**src/rtl/modn_counter.sv**
```systemverilog
// Modulo-N up/down counter digit with load clamping, wrap/stop modes and a
// sticky done flag; digits cascade through tc -> enable.
module modn_counter #(
  parameter int WIDTH       = 4,
  parameter int MODULUS     = 6,
  parameter int RESET_VALUE = 0
) (
  input  logic             clock,
  input  logic             clrn,
  input  logic             loadn,
  input  logic [WIDTH-1:0] data,
  input  logic             enable,
  input  logic             up,
  input  logic             wrap,
  output logic [WIDTH-1:0] count,
  output logic             tc,
  output logic             zero,
  output logic             at_max,
  output logic             done
);

  // MODULUS-1 fits in WIDTH bits even when MODULUS == 2**WIDTH.
  localparam logic [WIDTH-1:0] TOP   = WIDTH'(MODULUS - 1);
  localparam logic [WIDTH-1:0] RSTV  = WIDTH'(RESET_VALUE);
  localparam logic [WIDTH-1:0] ONE   = WIDTH'(1);
  localparam logic [WIDTH-1:0] ZEROV = '0;

  generate
    if (MODULUS < 2 || MODULUS > (1 << WIDTH) || RESET_VALUE < 0 ||
        RESET_VALUE >= MODULUS) begin : g_bad_params
      $error("modn_counter: illegal MODULUS/RESET_VALUE for this WIDTH");
    end
  endgenerate

  logic [WIDTH-1:0] term;
  logic             at_term;
  logic [WIDTH-1:0] load_value;

  assign term       = up ? TOP : ZEROV;
  assign at_term    = (count == term);
  assign load_value = (data > TOP) ? TOP : data;

  assign tc     = enable & wrap & at_term;
  assign zero   = (count == ZEROV);
  assign at_max = (count == TOP);

  always_ff @(posedge clock or negedge clrn) begin
    if (!clrn) begin
      count <= RSTV;
      done  <= 1'b0;
    end else if (!loadn) begin
      count <= load_value;
      done  <= 1'b0;
    end else if (enable) begin
      if (!at_term) begin
        count <= up ? (count + ONE) : (count - ONE);
      end else if (wrap) begin
        count <= up ? ZEROV : TOP;
      end else begin
        // Stop mode: park on the terminal value and latch done.
        done <= 1'b1;
      end
    end
  end

endmodule

```
**config.mk**
```make
export PLATFORM = ihp-sg13g2
export DESIGN_NAME = modn_counter
export DESIGN_NICKNAME = d
export VERILOG_FILES = /design/src/rtl/modn_counter.sv
export SDC_FILE = /design/constraint.sdc
export NUM_CORES = 1
export LEC_CHECK = 0
export BUFFER_PORTS_ARGS = -buffer_cell sg13g2_buf_1
export CORE_AREA = 30 30 93 96
export CTS_CLUSTER_DIAMETER = 60
export CTS_CLUSTER_SIZE = 4
export DETAILED_ROUTE_END_ITERATION = 12
export DIE_AREA = 0 0 123 126
export SYNTH_ARGS = -nofsm -noshare
export SYNTH_HDL_FRONTEND = slang
export SYNTH_SLANG_ARGS = --single-unit
```
**constraint.sdc**
```tcl
create_clock -name clock -period 0.9 [get_ports clock]
set_input_delay 0.09 -clock clock [delete_from_list [all_inputs] [get_ports clock]]
set_output_delay 0.09 -clock clock [all_outputs]
set_load 0.02 [all_outputs]
```
After elaboration in Yosys (flattened, before gate mapping)
Index checks and enable logic that the tools add are counted.
{"block": "word_totals", "latch_bits": 0, "register_bits": 5, "romBits": 0, "output_inout_bits": 8, "inputBits": 10, "word_cells": 28, "ramBits": 0, "n_memories": 0}
{"block": "op_classes", "magnitude_cmp": 1, "mux": 12, "shift": 0, "mul": 0, "addsub": 2, "n_bitwise": 2, "reduce_logical": 3, "div_mod_pow": 0, "eq_ne": 6}
{"op": "2-to-1 mux 4 bit", "count": 6}
{"op": "2-to-1 mux 3 bit", "count": 2}
{"op": "adder 4 x 1 -> 4 bit, second input constant", "count": 1}
{"op": "equality test 4 x 3 -> 1 bit", "count": 1}
{"op": "equality test 4 x 3 -> 1 bit, second input constant", "count": 1}
{"op": "> comparator 4 x 3 -> 1 bit, second input constant", "count": 1}
{"op": "zero test 4 bit", "count": 1}
{"op": "2-to-1 mux 1 bit", "count": 4}
{"op": "inequality test 2 x 1 -> 1 bit, second input constant", "count": 2}
{"op": "subtractor 4 x 1 -> 4 bit, second input constant", "count": 1}
{"op": "inequality test 3 bit, second input constant", "count": 1}
{"op": "AND reduction 3 bit", "count": 1}
{"op": "bitwise AND 1 bit", "count": 2}
{"op": "inequality test 2 bit, second input constant", "count": 1}
{"op": "AND reduction 2 bit", "count": 1}

Depth between registers and ports, before layout
Gate-level depths: netlist (run 1).
{"block": "depth", "depth_word": 5, "ltp_mapped": 6, "depth_no_buf": 5}

Least setup slack after synthesis (run 1)
Ideal clock, no wire load.
{"block": "synth_path", "path_type": "register -> register", "from": "register count[0]", "to": "register count[2]", "path_buffers": 1, "period_less_slack_ns": 1.035, "slack_ns": -0.135, "setup_time_ns": 0.116, "required_time_ns": 0.784, "arrival_time_ns": 0.919, "path_stages_with_launch": 7, "path_cell_list": "dfrbpq_1 buf_8 or2_1 o21ai_1 a21o_2 nor4_1 or3_1"}
{"block": "synth_between", "elab_chain_cells": 5, "word_cells_on_any_way": 9, "cone_classes": "add/sub: 2; eq/ne: 2; mux: 4; reduce/logical: 1"}
{"item": "start, declared", "line": "15", "rtl": "output logic [WIDTH-1:0] count,"}
{"item": "start signal, assigned", "line": "52", "rtl": "count <= load_value;"}
{"item": "start signal, assigned", "line": "56", "rtl": "count <= up ? (count + ONE) : (count - ONE);"}
{"item": "start signal, assigned", "line": "58", "rtl": "count <= up ? ZEROV : TOP;"}
{"item": "subtractor 4 x 1 -> 4 bit or adder 4 x 1 -> 4 bit (tied branches)", "line": "56"}
{"item": "2-to-1 mux 4 bit", "line": "56"}
{"item": "2-to-1 mux 4 bit", "line": "55", "rtl": "if (!at_term) begin"}
{"item": "2-to-1 mux 4 bit", "line": "54", "rtl": "end else if (enable) begin"}
{"item": "2-to-1 mux 4 bit", "line": "51", "rtl": "end else if (!loadn) begin"}
Several ways; a longest one is shown, not always the timed one. The select of a mux whose other input is x is not followed.
A chain may end at the register's enable or synchronous reset.

Final worst setup path (run 1)
{"block": "layout_path", "from": "register count[2]", "to": "output tc"}
{"block": "layout_between", "elab_chain_cells": 2}
{"item": "equality test 4 x 3 -> 1 bit", "line": "40", "rtl": "assign at_term = (count == term);"}
{"item": "bitwise AND 1 bit", "line": "43", "rtl": "assign tc = enable & wrap & at_term;"}
{"item": "end, declared", "line": "16", "rtl": "output logic tc,"}
Every way passes these cells.

==> PnR_summary.wiki, run 1 <==
{| class="wikitable"
! Metric !! Value
|-
| Die W || approximately 120 um
|-
| Routed wire length || about 2.1 mm
|-
| First-iteration detailed-routing DRC count || 26
|-
| Clock tree root buffer cell || buf_2
|-
| Cell area after synthesis || between 700 and 800 sq um
|-
| Area fraction of the dominant cell type after synthesis || 0.327
|-
| Core Area || about 0.004 sq mm
|-
| Sequential share of the synthesized area || 0.327
|-
| Leading register cell type out of synthesis || dfrbpq_1
|-
| Count of pins over their slew limit || 0
|-
| Biggest area contributors in the synthesized netlist || dfrbpq_1, and3_1, buf_8
|-
| Overall power consumption || 919 uW
|-
| Critical path capture point type || primary output
|-
| Cell internal power dissipation || between 600 and 700 uW
|-
| Clk network pwr share || 0.148
|-
| Vias per Instance || approximately 5.4
|-
| Category of the worst setup path launch point || flop
|-
| First drt pass iteration count || 4
|-
| Wire length of the first global-routing pass || between 3 and 4 mm
|-
| Weighted congestion reported at the end of routability-driven placement || 0.531
|-
| Total DRC errors in the routed layout || 0
|-
| Sum of Metal3 wire segment lengths after detailed routing || just over 1 mm
|-
| Post-route core utilization || 0.256
|-
| R2r startpoint || count[2]
|-
| Final net count || 98
|-
| Slack of the worst reg-to-reg path || -110 ps
|-
| Ratio of cells with drive above 1 in the final layout || 0.218
|-
| CTS clk-pin slew, worst paths || around 40 ps
|-
| Switching power || 308 uW
|-
| Longest Clk Path Bufs || 2
|-
| Dominant combinational cell family by area after synthesis || simple AND/OR/NAND/NOR gates
|-
| Reported leakage power || 190 nW
|-
| Overall routing resource usage || 0.0191
|-
| Sequential cell fraction of total power || 0.418
|-
| Share of power burned in combinational logic || 0.434
|-
| Gate count after technology mapping || 53
|-
| Num ports || 18
|-
| Maximum fanout count along the critical path || 4
|-
| Crit Path Category || flop to primary output
|-
| Initial core utilization || 0.187
|-
| Simple logic cell fraction of the synthesized area || 0.341
|-
| Unrepaired setup endpoints after global routing || yes
|-
| Detailed-routed wire length on Metal4 || approximately 10 um
|-
| Source of the critical timing path || count[2]
|-
| Power per cell area || between 800 and 900 mW/mm^2
|-
| Critical Path AT || 950 ps
|-
| Reported max-cap violation count || 0
|-
| Layout Skew || roughly 1.4 ps
|-
| Outcome || complete, but fails checks
|-
| Switching part of the total power || 0.335
|-
| Number of I/O port buffers || 17
|-
| Final WS setup || -140 ps
|-
| Area Overhead vs Synth || 36.8%
|-
| Global route overflow || 0
|-
| Register bit total from synthesis || 5
|-
| Number of antenna violations at the first check in global routing || 0
|-
| Failing checks || setup timing
|-
| Top cells by count, synth || a21oi_1, dfrbpq_1, nor3_1
|-
| End of the worst register-to-register path || count[2]
|-
| Final hold vios || 0
|-
| Post-synthesis share of cell area spent on xor and xnor gates || 0.0581
|-
| Worst R2R Path Depth || 6
|-
| Worst min-delay path class || input pin to flop
|-
| Post-synthesis mux area share || 0.0242
|-
| Post-layout minimum cycle time || approximately 1000 ps
|-
| Final antenna diode count || 0
|-
| Synth Warn # || 1
|-
| Slew margin rel. || 0.937
|-
| Netlist cell types || 22
|-
| Fraction of the mapped netlist area in compound gates || 0.145
|-
| Synthesized area per cell || 14.1 sq um
|-
| Number of rows in the core area || 17
|-
| Cell accounting for the most synthesized area || dfrbpq_1
|-
| Total Negative Setup Slacks || -486 ps
|-
| Die area || between 0.015 and 0.02 sq mm
|-
| Largest net degree at the start of global routing || 8
|-
| Required time of the worst setup path || 810 ps
|-
| Clock buffer count from CTS || 3
|-
| Metal2 wire length || about 1.1 mm
|-
| Number of stages on the worst hold path || 2
|-
| Post-detailed-route count of antenna-violating nets || 0
|-
| Clock sinks || 5
|-
| Total via count in the routed design || between 400 and 500
|-
| TritonCTS clock tree || built
|-
| Syn Nets || 63
|-
| Pins over their fanout limit || 0
|-
| HPWL after detailed placement || 1.75 mm
|-
| End point of the critical path || tc
|-
| Place WS || -75.2 ps
|-
| Tightest Pin Transition || 157 ps
|-
| Post-detailed-route wirelength per cell || between 20 and 25 um
|-
| Final count of negative-setup-slack endpoints || 5
|-
| Number of global-route vias before repair || between 400 and 500
|-
| Count of H-tree levels built during CTS || 1
|-
| # Taps || 0
|-
| Share of the cycle needed by the critical path after routing || 1.16
|-
| Worst skew pair latency || 150 ps
|-
| Maximum frequency from static timing analysis || between 900 and 1000 MHz
|-
| Peak supply drop || around 5 mV
|-
| Floorplan die height || around 130 um
|}
## metrics by stage
step | hold slack (ps) | std cells | area (sq um)
floorplan | 161 | 53 | 766
global placement | 263 | 80 | 933
detailed placement | 268 | 80 | 933
CTS | 112 | 86 | 1010
global route | 112 | 87 | 1030
finish | 114 | 87 | 1030
## cells by family (layout without fill, tap and decap cells)
family                 after synthesis  in the layout
AND/OR/NAND/NOR                     26             26
XOR/XNOR                             3              3
multiplexers                         1              1
buffers and inverters                7             41
AO/OA/AOI/OAI                       11             11
flip-flops                           5              5
## critical path, stage by stage (launching register included)
cell,delay [ps]
dfrbpq_2,200
or2_1,130
o21ai_1,130
and3_1,160
and2_2,110
buf_8,70
## layer usage
metal	GRT usage	share of wire	vias to the layer above
Metal5	0	0.0061	-
Metal3	0.0367	0.48	6
Metal1	-	-	255
Metal2	0.0400	0.51	203
Metal4	0	0.0047	2
## repair_timing
| item | CTS | global route |
|---|---|---|
| gates resized for setup | 4 | 4 |
| pin swaps | 6 | 6 |
| endpoints found under the setup margin | 7 | 8 |
| hold buffers | 0 | 0 |
| setup buffers | 2 | 2 |
## how the worst min path moves through the flow
stage | startpoint | endpoint | slack, ps
final | enable | count[3] | 110
after global routing | enable | count[3] | 110
after floorplan | enable | count[3] | 160
after detailed placement | enable | count[3] | 270
after CTS | enable | count[3] | 110
after global placement | enable | count[3] | 260
## area by class of cell
cell class | count | area (sq um)
Multi-Input combinational cell | 41 | 455
Clock buffer | 3 | 27.2
Sequential cell | 5 | 250
Fill cell | 294 | 2980
Timing Repair Buffer | 33 | 265
Clock inverter | 1 | 5.44
Inverter | 4 | 21.8
## power groups by stage
| stage | sequential, mW | combinational (mW) | clock, mW |
|---|---|---|---|
| finish | 0.384 | 0.398 | 0.136 |
| global route | 0.387 | 0.443 | 0.152 |
| CTS | 0.384 | 0.391 | 0.138 |
| detailed placement | 0.386 | 0.372 | 0 |
| global placement | 0.381 | 0.362 | 0 |
| floorplan | 0.410 | 0.218 | 0 |
## sequential cells by signal (all words and copies together), names as in the netlist
register  flops
done          1
count         4
## layout by cell type (no fill, tap or decap), types with 2 or more instances in the layout
cell type / synthesis / layout
buf_1: 0 / 27
buf_2: 1 / 8
inv_1: 4 / 5
and3_1: 4 / 4
o21ai_1: 4 / 4
nor3_1: 5 / 4
a21oi_1: 5 / 4
nand2_1: 3 / 3
dfrbpq_2: 0 / 3
or2_1: 2 / 2
nor2b_1: 2 / 2
xor2_1: 2 / 2
or3_1: 2 / 2
and2_1: 3 / 2
dfrbpq_1: 5 / 2
Power figures use the tool's default switching activity.
==> inputs of run 2 (changes only) <==
--- a/config.mk
+++ b/config.mk
@@ -5,6 +5,7 @@
 export SDC_FILE = /design/constraint.sdc
 export NUM_CORES = 1
 export LEC_CHECK = 0
+export ABC_AREA = 1
 export BUFFER_PORTS_ARGS = -buffer_cell sg13g2_buf_1
 export CORE_AREA = 30 30 93 96
 export CTS_CLUSTER_DIAMETER = 60
==> constraint.sdc (replaced) <==
create_clock -name clock -period 1.1 [get_ports clock]
set_input_delay 0.11 -clock clock [delete_from_list [all_inputs] [get_ports clock]]
set_output_delay 0.11 -clock clock [all_outputs]
set_load 0.02 [all_outputs]
==> run 2 against run 1 <==
Net effect: the flow now finishes without violations; core utilization shrank 2.1 points; clock-buffer cell count stayed put; area after synthesis is 1.5% higher; setup slack better by 180 ps; final area decreased by 8.1%; critical endpoint unchanged; largest cell class unchanged; highest routed layer is now Metal4.
==> PnR_summary.wiki, run 2 <==
{| class="wikitable"
! Metric !! Value
|-
| Syn Nets || 76 (+21%)
|-
| Gate count after technology mapping || 66 (+25%)
|-
| Clock sinks || 5 (unchanged)
|-
| Total Negative Setup Slacks || 0 ps (+486 ps)
|-
| Reported leakage power || 191 nW (+0.52%)
|-
| Worst R2R Path Depth || 7 (+1)
|-
| Number of antenna violations at the first check in global routing || 0 (unchanged)
|-
| Most repeated cell in the gate-level netlist after synthesis || nand2_1
|-
| Wire length of the first global-routing pass || 2.92 mm (-7.5%)
|-
| HPWL after detailed placement || 1.69 mm (-4.0%)
|-
| Clock tree root buffer cell || buf_2
|-
| Layout Skew || 1.93 ps (+0.518 ps)
|-
| Largest Register || count
|-
| Final hold vios || 0 (unchanged)
|-
| Post-route cell area || 942 sq um (-8.1%)
|-
| Category of the worst setup path launch point || flop
|-
| Peak per-stage delay on the critical path || 230 ps (+30 ps)
|-
| Sequential share of the synthesized area || 0.322 (-0.00466)
|-
| Post-layout minimum cycle time || 1060 ps
|-
| Num ports || 18 (unchanged)
|-
| Largest registers ranked by flip-flop count || count: 4 flops, done: 1 flops
|-
| Final net count || 101 (+3.1%)
|-
| Longest Clk Path Bufs || 2 (unchanged)
|-
| Metal2 wire length || 1.16 mm (+7.7%)
|-
| Required time of the worst setup path || 990 ps (+180 ps)
|-
| Slowest cell on the critical path || dfrbpq_2
|-
| Number of rows in the core area || 17 (unchanged)
|-
| Count of H-tree levels built during CTS || 1 (unchanged)
|-
| CP Cell Sequence || xnor2_1, nand3_1, nor3_1, buf_2
|-
| Overall routing resource usage || 0.0173 (-0.00180)
|-
| Detailed-routed wire length on Metal4 || 9 um (-10%)
|-
| Critical Path AT || 950 ps (about the same)
|-
| Post-detailed-route wirelength per cell || 22.8 um (-7.0%)
|-
| Total cell area at the placement stage || 882 sq um (-5.4%)
|-
| Top cells by count, synth || nand2_1, inv_1, nand3_1, nor3_1, dfrbpq_1
|-
| Largest net degree at the start of global routing || 9 (+1)
|-
| Maximum fanout count along the critical path || 7 (+3)
|-
| First drt pass iteration count || 2 (-2)
|-
| Die area || 0.0155 sq mm (unchanged)
|-
| Peak supply drop || 2.51 mV (-49%)
|-
| Outcome || completed
|-
| Sequential cell area || 249 sq um (-0.72%)
|-
| Core Area || 0.00401 sq mm (unchanged)
|-
| Register bit total from synthesis || 5 (unchanged)
|-
| Initial core utilization || 0.190 (+0.00272)
|-
| Pins over their fanout limit || 0 (unchanged)
|-
| Final WS setup || 41.4 ps (+182 ps)
|-
| Area fraction of the dominant cell type after synthesis || 0.322 (-0.00466)
|-
| Synthesized area per cell || 11.5 sq um (-19%)
|-
| Share of the cycle needed by the critical path after routing || 0.962
|-
| Post-CTS Hold Buffers || 0 (unchanged)
|-
| Final count of negative-setup-slack endpoints || 0 (-5)
|-
| Routed wire length || 2.06 mm (-3.8%)
|-
| Area of the multi-input gates || 457 sq um (+0.40%)
|-
| Die W || 123 um (unchanged)
|-
| Synth Warn # || 1 (unchanged)
|-
| Commonest cells after routing, fill and taps aside || buf_1, nand2_1, inv_1
|-
| CTS clk-pin slew, worst paths || 40 ps (about the same)
|-
| Critical path capture point type || primary output
|-
| TritonCTS clock tree || built
|-
| Netlist cell types || 16 (-27%)
|-
| Vias per Instance || 5.26 (-1.9%)
|-
| Sum of Metal3 wire segment lengths after detailed routing || 880 um (-15%)
|-
| Tightest Pin Transition || 159 ps (+1.31 ps)
|-
| Slew margin rel. || 0.937 (about the same)
|-
| Global route overflow || 0 (unchanged)
|-
| First-iteration detailed-routing DRC count || 25 (-3.8%)
|-
| Floorplan die height || 126 um (unchanged)
|-
| Post-detailed-route count of antenna-violating nets || 0 (unchanged)
|-
| Count of pins over their slew limit || 0 (unchanged)
|-
| Area Overhead vs Synth || 23.9%
|-
| Leading register cell type out of synthesis || dfrbpq_1
|-
| Number of stages on the worst hold path || 3 (+1)
|-
| Reported max-cap violation count || 0 (unchanged)
|-
| Logic depth of the worst setup path including buffers || 4 (-1)
|-
| Maximum frequency from static timing analysis || 945 MHz
|-
| Cell accounting for the most synthesized area || dfrbpq_1
|-
| Number of I/O port buffers || 17 (unchanged)
|-
| Number of global-route vias before repair || 474 (-0.42%)
|-
| Total DRC errors in the routed layout || 0 (unchanged)
|-
| Weighted congestion reported at the end of routability-driven placement || 0.510 (-4.1%)
|-
| Worst min-delay path class || input pin to flop
|-
| # Taps || 0 (unchanged)
|-
| Final antenna diode count || 0 (unchanged)
|-
| Biggest area contributors in the synthesized netlist || dfrbpq_1, nand2_1, nand3_1
|-
| Cell area after synthesis || 760 sq um (+1.5%)
|-
| Power per cell area || 823 mW/mm^2 (-8.1%)
|-
| Filler instances || 307 (+4.4%)
|-
| Commonest non-fill, non-tap cell in the layout || buf_1
|-
| Clock buffer count from CTS || 3 (unchanged)
|-
| Kind of cell adding the most delay to the critical path || simple AND/OR/NAND/NOR gates
|-
| Total via count in the routed design || 473 (+1.5%)
|-
| Critical path buffers and inverters || 1 (unchanged)
|-
| Crit Path Category || flop to primary output
|-
| Ratio of cells with drive above 1 in the final layout || 0.0889 (-0.130)
|-
| Max reg flops || 4 (unchanged)
|-
| Place WS || 102 ps (+177 ps)
|-
| Worst skew pair latency || 140 ps (about the same)
|}
## run 2: cell types whose count changed in the layout (fill, tap and decap cells not counted), moves of 4 or more
cell,change
nand2_1,+16
buf_1,-7
nand3_1,+6
inv_1,+5
and3_1,-4
buf_2,-4
nor2_1,+4
## run 2: repair_timing
item                       in CTS  in global routing
cloned                          0                  0
pin swaps                       2                  0
setup endpoints to repair       1                  3
gates resized for setup         1                  2
setup buffers                   2                  1
hold endpoints to repair        0                  0
## run 2: cells by family (layout without fill, tap and decap cells)
logic type,count (synthesis),after routing,share of synthesized area
DFF,5,5,0.322
xor gates and xnor gates,5,5,0.0955
and+or+nand+nor,42,42,0.456
AOI/OAI and AO/OA,4,4,0.0501
buffers and inverters,10,34,0.0764
## run 2: per-stage QoR
stage	hold WS [ps]	utilization	total power, mW	cells
after floorplan	201	-	0.549	66
after global placement	285	0.220	0.645	83
after detailed placement	291	0.220	0.650	83
after CTS	186	0.232	0.766	89
after global routing	204	0.235	0.830	90
final	190	0.235	0.775	90
## run 2: tightest hold or removal path, delay by kind of cell
family	cells	cell delay (ps)
buf+inv	1	80
simple gates	1	50
compound gates	1	50
## run 2: final cells by class
class	count	share of cell area
Multi-Input combinational cell	51	0.486
Clock buffer	3	0.0289
Clock inverter	1	0.00578
Sequential cell	5	0.264
Inverter	9	0.0520
Timing Repair Buffer	21	0.164
## run 2: report_power, final
group	switching, mW	internal, mW
clock	0.0437	0.0561
sequential	0.0446	0.307
combinational	0.204	0.120
total	0.292	0.483
## run 2: metal layers
metal	up-vias	share of wire	track usage
Metal5	-	0	0
Metal4	0	0.0044	0
Metal3	4	0.43	0.0277
Metal2	205	0.57	0.0436
Metal1	264	-	-
## run 2: path summary, 6_finish.rpt
check,endpoint,slack [ps],startpoint
setup / recovery,tc,40,count[2]
hold / removal,done,190,enable
setup reg to reg,count[2],60,count[2]
hold reg to reg,done,300,done
max in group asynchronous,count[3],840,clrn
min in group asynchronous,count[0],240,clrn
==> inputs of run 3 (changes only) <==
--- a/config.mk
+++ b/config.mk
@@ -6,12 +6,12 @@
 export NUM_CORES = 1
 export LEC_CHECK = 0
 export ABC_AREA = 1
-export BUFFER_PORTS_ARGS = -buffer_cell sg13g2_buf_1
 export CORE_AREA = 30 30 93 96
 export CTS_CLUSTER_DIAMETER = 60
 export CTS_CLUSTER_SIZE = 4
 export DETAILED_ROUTE_END_ITERATION = 12
 export DIE_AREA = 0 0 123 126
+export DONT_BUFFER_PORTS = 1
 export SYNTH_ARGS = -nofsm -noshare
 export SYNTH_HDL_FRONTEND = slang
 export SYNTH_SLANG_ARGS = --single-unit
==> run 3 against run 2 <==
Net effect: global-route usage rose by 0.077 points; clock power barely moved; clock-buffer cell count did not move; die area did not move.
==> PnR_summary.wiki, run 3 (synthesis gave the netlist of run 2 again) <==
{| class="wikitable"
! Metric !! Value
|-
| Outcome || completed
|-
| Overall power consumption || 753 uW (-2.9%)
|-
| Pins over their fanout limit || 0 (unchanged)
|-
| Count of pins over their slew limit || 0 (unchanged)
|-
| Post-CTS Hold Buffers || 0 (unchanged)
|-
| Global route overflow || 0 (unchanged)
|-
| Number of global-route vias before repair || 469 (-1.1%)
|-
| Number of rows in the core area || 17 (unchanged)
|-
| Reported max-cap violation count || 0 (unchanged)
|-
| Initial core utilization || 0.190 (unchanged)
|-
| Final-layout worst hold slack || 62.0 ps (-128 ps)
|-
| First-iteration detailed-routing DRC count || 11 (-56%)
|-
| Category of the worst setup path launch point || flop
|-
| Final net count || 92 (-8.9%)
|-
| Commonest cells after routing, fill and taps aside || nand2_1, buf_1, inv_1
|-
| Weighted congestion reported at the end of routability-driven placement || 0.510 (+0.12%)
|-
| # Taps || 0 (unchanged)
|-
| Core Area || 0.00401 sq mm (unchanged)
|-
| Vias per Instance || 5.48 (+4.3%)
|-
| Largest net degree at the start of global routing || 12 (+3)
|-
| Slew margin rel. || 0.939 (+0.00187)
|-
| Num ports || 18 (unchanged)
|-
| Die area || 0.0155 sq mm (unchanged)
|-
| Peak supply drop || 7.73 mV (+210%)
|-
| Clock sinks || 5 (unchanged)
|-
| Maximum fanout count along the critical path || 6 (-1)
|-
| Largest registers ranked by flip-flop count || count: 4 flops, done: 1 flops
|-
| Post-detailed-route count of antenna-violating nets || 0 (unchanged)
|-
| Critical Path AT || 880 ps (-70 ps)
|-
| Floorplan die height || 126 um (unchanged)
|-
| Ratio of cells with drive above 1 in the final layout || 0.0988 (+0.00988)
|-
| Commonest non-fill, non-tap cell in the layout || nand2_1
|-
| Final antenna diode count || 0 (unchanged)
|-
| Maximum frequency from static timing analysis || 1010 MHz (+6.8%)
|-
| Tightest Pin Transition || 154 ps (-4.68 ps)
|-
| Area Overhead vs Synth || 15.3%
|-
| Worst min-delay path class || input pin to async pin
|-
| Clock buffer count from CTS || 3 (unchanged)
|-
| Final hold vios || 0 (unchanged)
|-
| Number of I/O port buffers || 0 (-17)
|-
| Post-layout minimum cycle time || 991 ps (-67.6 ps)
|-
| Number of antenna violations at the first check in global routing || 0 (unchanged)
|-
| Required time of the worst setup path || 990 ps (about the same)
|-
| HPWL after detailed placement || 1.71 mm (+1.5%)
|-
| Unrepaired setup endpoints after global routing || no
|-
| Layout Skew || 2.11 ps (+0.181 ps)
|-
| End of the worst register-to-register path || count[3]
|-
| Count of H-tree levels built during CTS || 1 (unchanged)
|-
| End point of the critical path || tc
|-
| First drt pass iteration count || 4 (+2)
|-
| Die W || 123 um (unchanged)
|-
| Critical path capture point type || primary output
|-
| Worst R2R Path Depth || 7 (unchanged)
|-
| Post-detailed-route wirelength per cell || 24.5 um (+7.3%)
|-
| Final count of negative-setup-slack endpoints || 0 (unchanged)
|-
| Largest Register || count
|-
| Share of the cycle needed by the critical path after routing || 0.901 (-0.0615)
|-
| Routed wire length || 1.99 mm (-3.4%)
|-
| Total Negative Setup Slacks || 0 ps (unchanged)
|-
| Crit Path Category || flop to primary output
|-
| Wire length of the first global-routing pass || 3.00 mm (+2.5%)
|-
| CTS clk-pin slew, worst paths || 40 ps (about the same)
|-
| Max reg flops || 4 (unchanged)
|-
| Source of the critical timing path || count[2]
|-
| Reported leakage power || 195 nW (+2.2%)
|-
| Filler instances || 308 (+0.33%)
|-
| Clock tree root buffer cell || buf_2
|-
| R2r startpoint || count[0]
|-
| Longest Clk Path Bufs || 2 (unchanged)
|-
| TritonCTS clock tree || built
|-
| Total via count in the routed design || 444 (-6.1%)
|-
| Worst skew pair latency || 140 ps (about the same)
|-
| Post-route core utilization || 0.219 (-0.0163)
|-
| Total DRC errors in the routed layout || 0 (unchanged)
|-
| Slack of the worst reg-to-reg path || 150 ps (+90 ps)
|-
| Power per cell area || 859 mW/mm^2 (+4.4%)
|-
| Overall routing resource usage || 0.0181 (+0.000773)
|}
[run 3: cell types whose count changed in the layout (fill, tap and decap cells not counted), sizes merged]
cell	previous run	this run
buf	24	15
[run 3: power breakdown]
| group | switching (mW) | total [mW] | internal (mW) |
|---|---|---|---|
| clock | 0.0448 | 0.101 | 0.0561 |
| combinational | 0.190 | 0.310 | 0.120 |
| sequential | 0.0353 | 0.342 | 0.307 |
[run 3: repair_timing]
item / 4_1_cts / 5_1_grt
resized for setup: 0 / 2
setup buffers: 0 / 4
endpoints found under the setup margin: 0 / 1
endpoints found under the hold margin: 0 / 0
[run 3: final cells by class]
class | instances | area, sq um | share of cell area
clock buffer | 3 | 27.2 | 0.0311
clock inverter | 1 | 5.44 | 0.00621
inverter | 9 | 49.0 | 0.0559
multi-input combinational | 51 | 457 | 0.522
sequential | 5 | 249 | 0.284
timing repair buffer | 12 | 88.9 | 0.101
[run 3: stage by stage]
stage / area [sq um] / std cells / setup WS [ps]
final: 876 / 81 / 109
after global routing: 876 / 81 / 1.48
after CTS: 844 / 77 / 28.7
after floorplan: 760 / 66 / 165
after detailed placement: 811 / 73 / 132
after global placement: 811 / 73 / 133
[run 3: worst min path at each step]
stage	startpoint	endpoint	slack (ps)	depth (start not counted)
finish	clrn	count[1]	60	0
global route	clrn	count[0]	40	0
CTS	clrn	count[1]	60	0
detailed placement	clrn	count[1]	210	0
global placement	clrn	count[0]	210	0
floorplan	loadn	done	200	2
[run 3: routing by layer]
metal,track usage,wire length [um]
Metal5,0,0
Metal4,0,0
Metal3,0.0302,932
Metal2,0.0439,1050
[run 3: critical path, stage by stage, from the launching register on]
cell and delay (ps):
dfrbpq_2 220, xnor2_1 130, nand3_1 140, nor3_1 120, buf_2 130
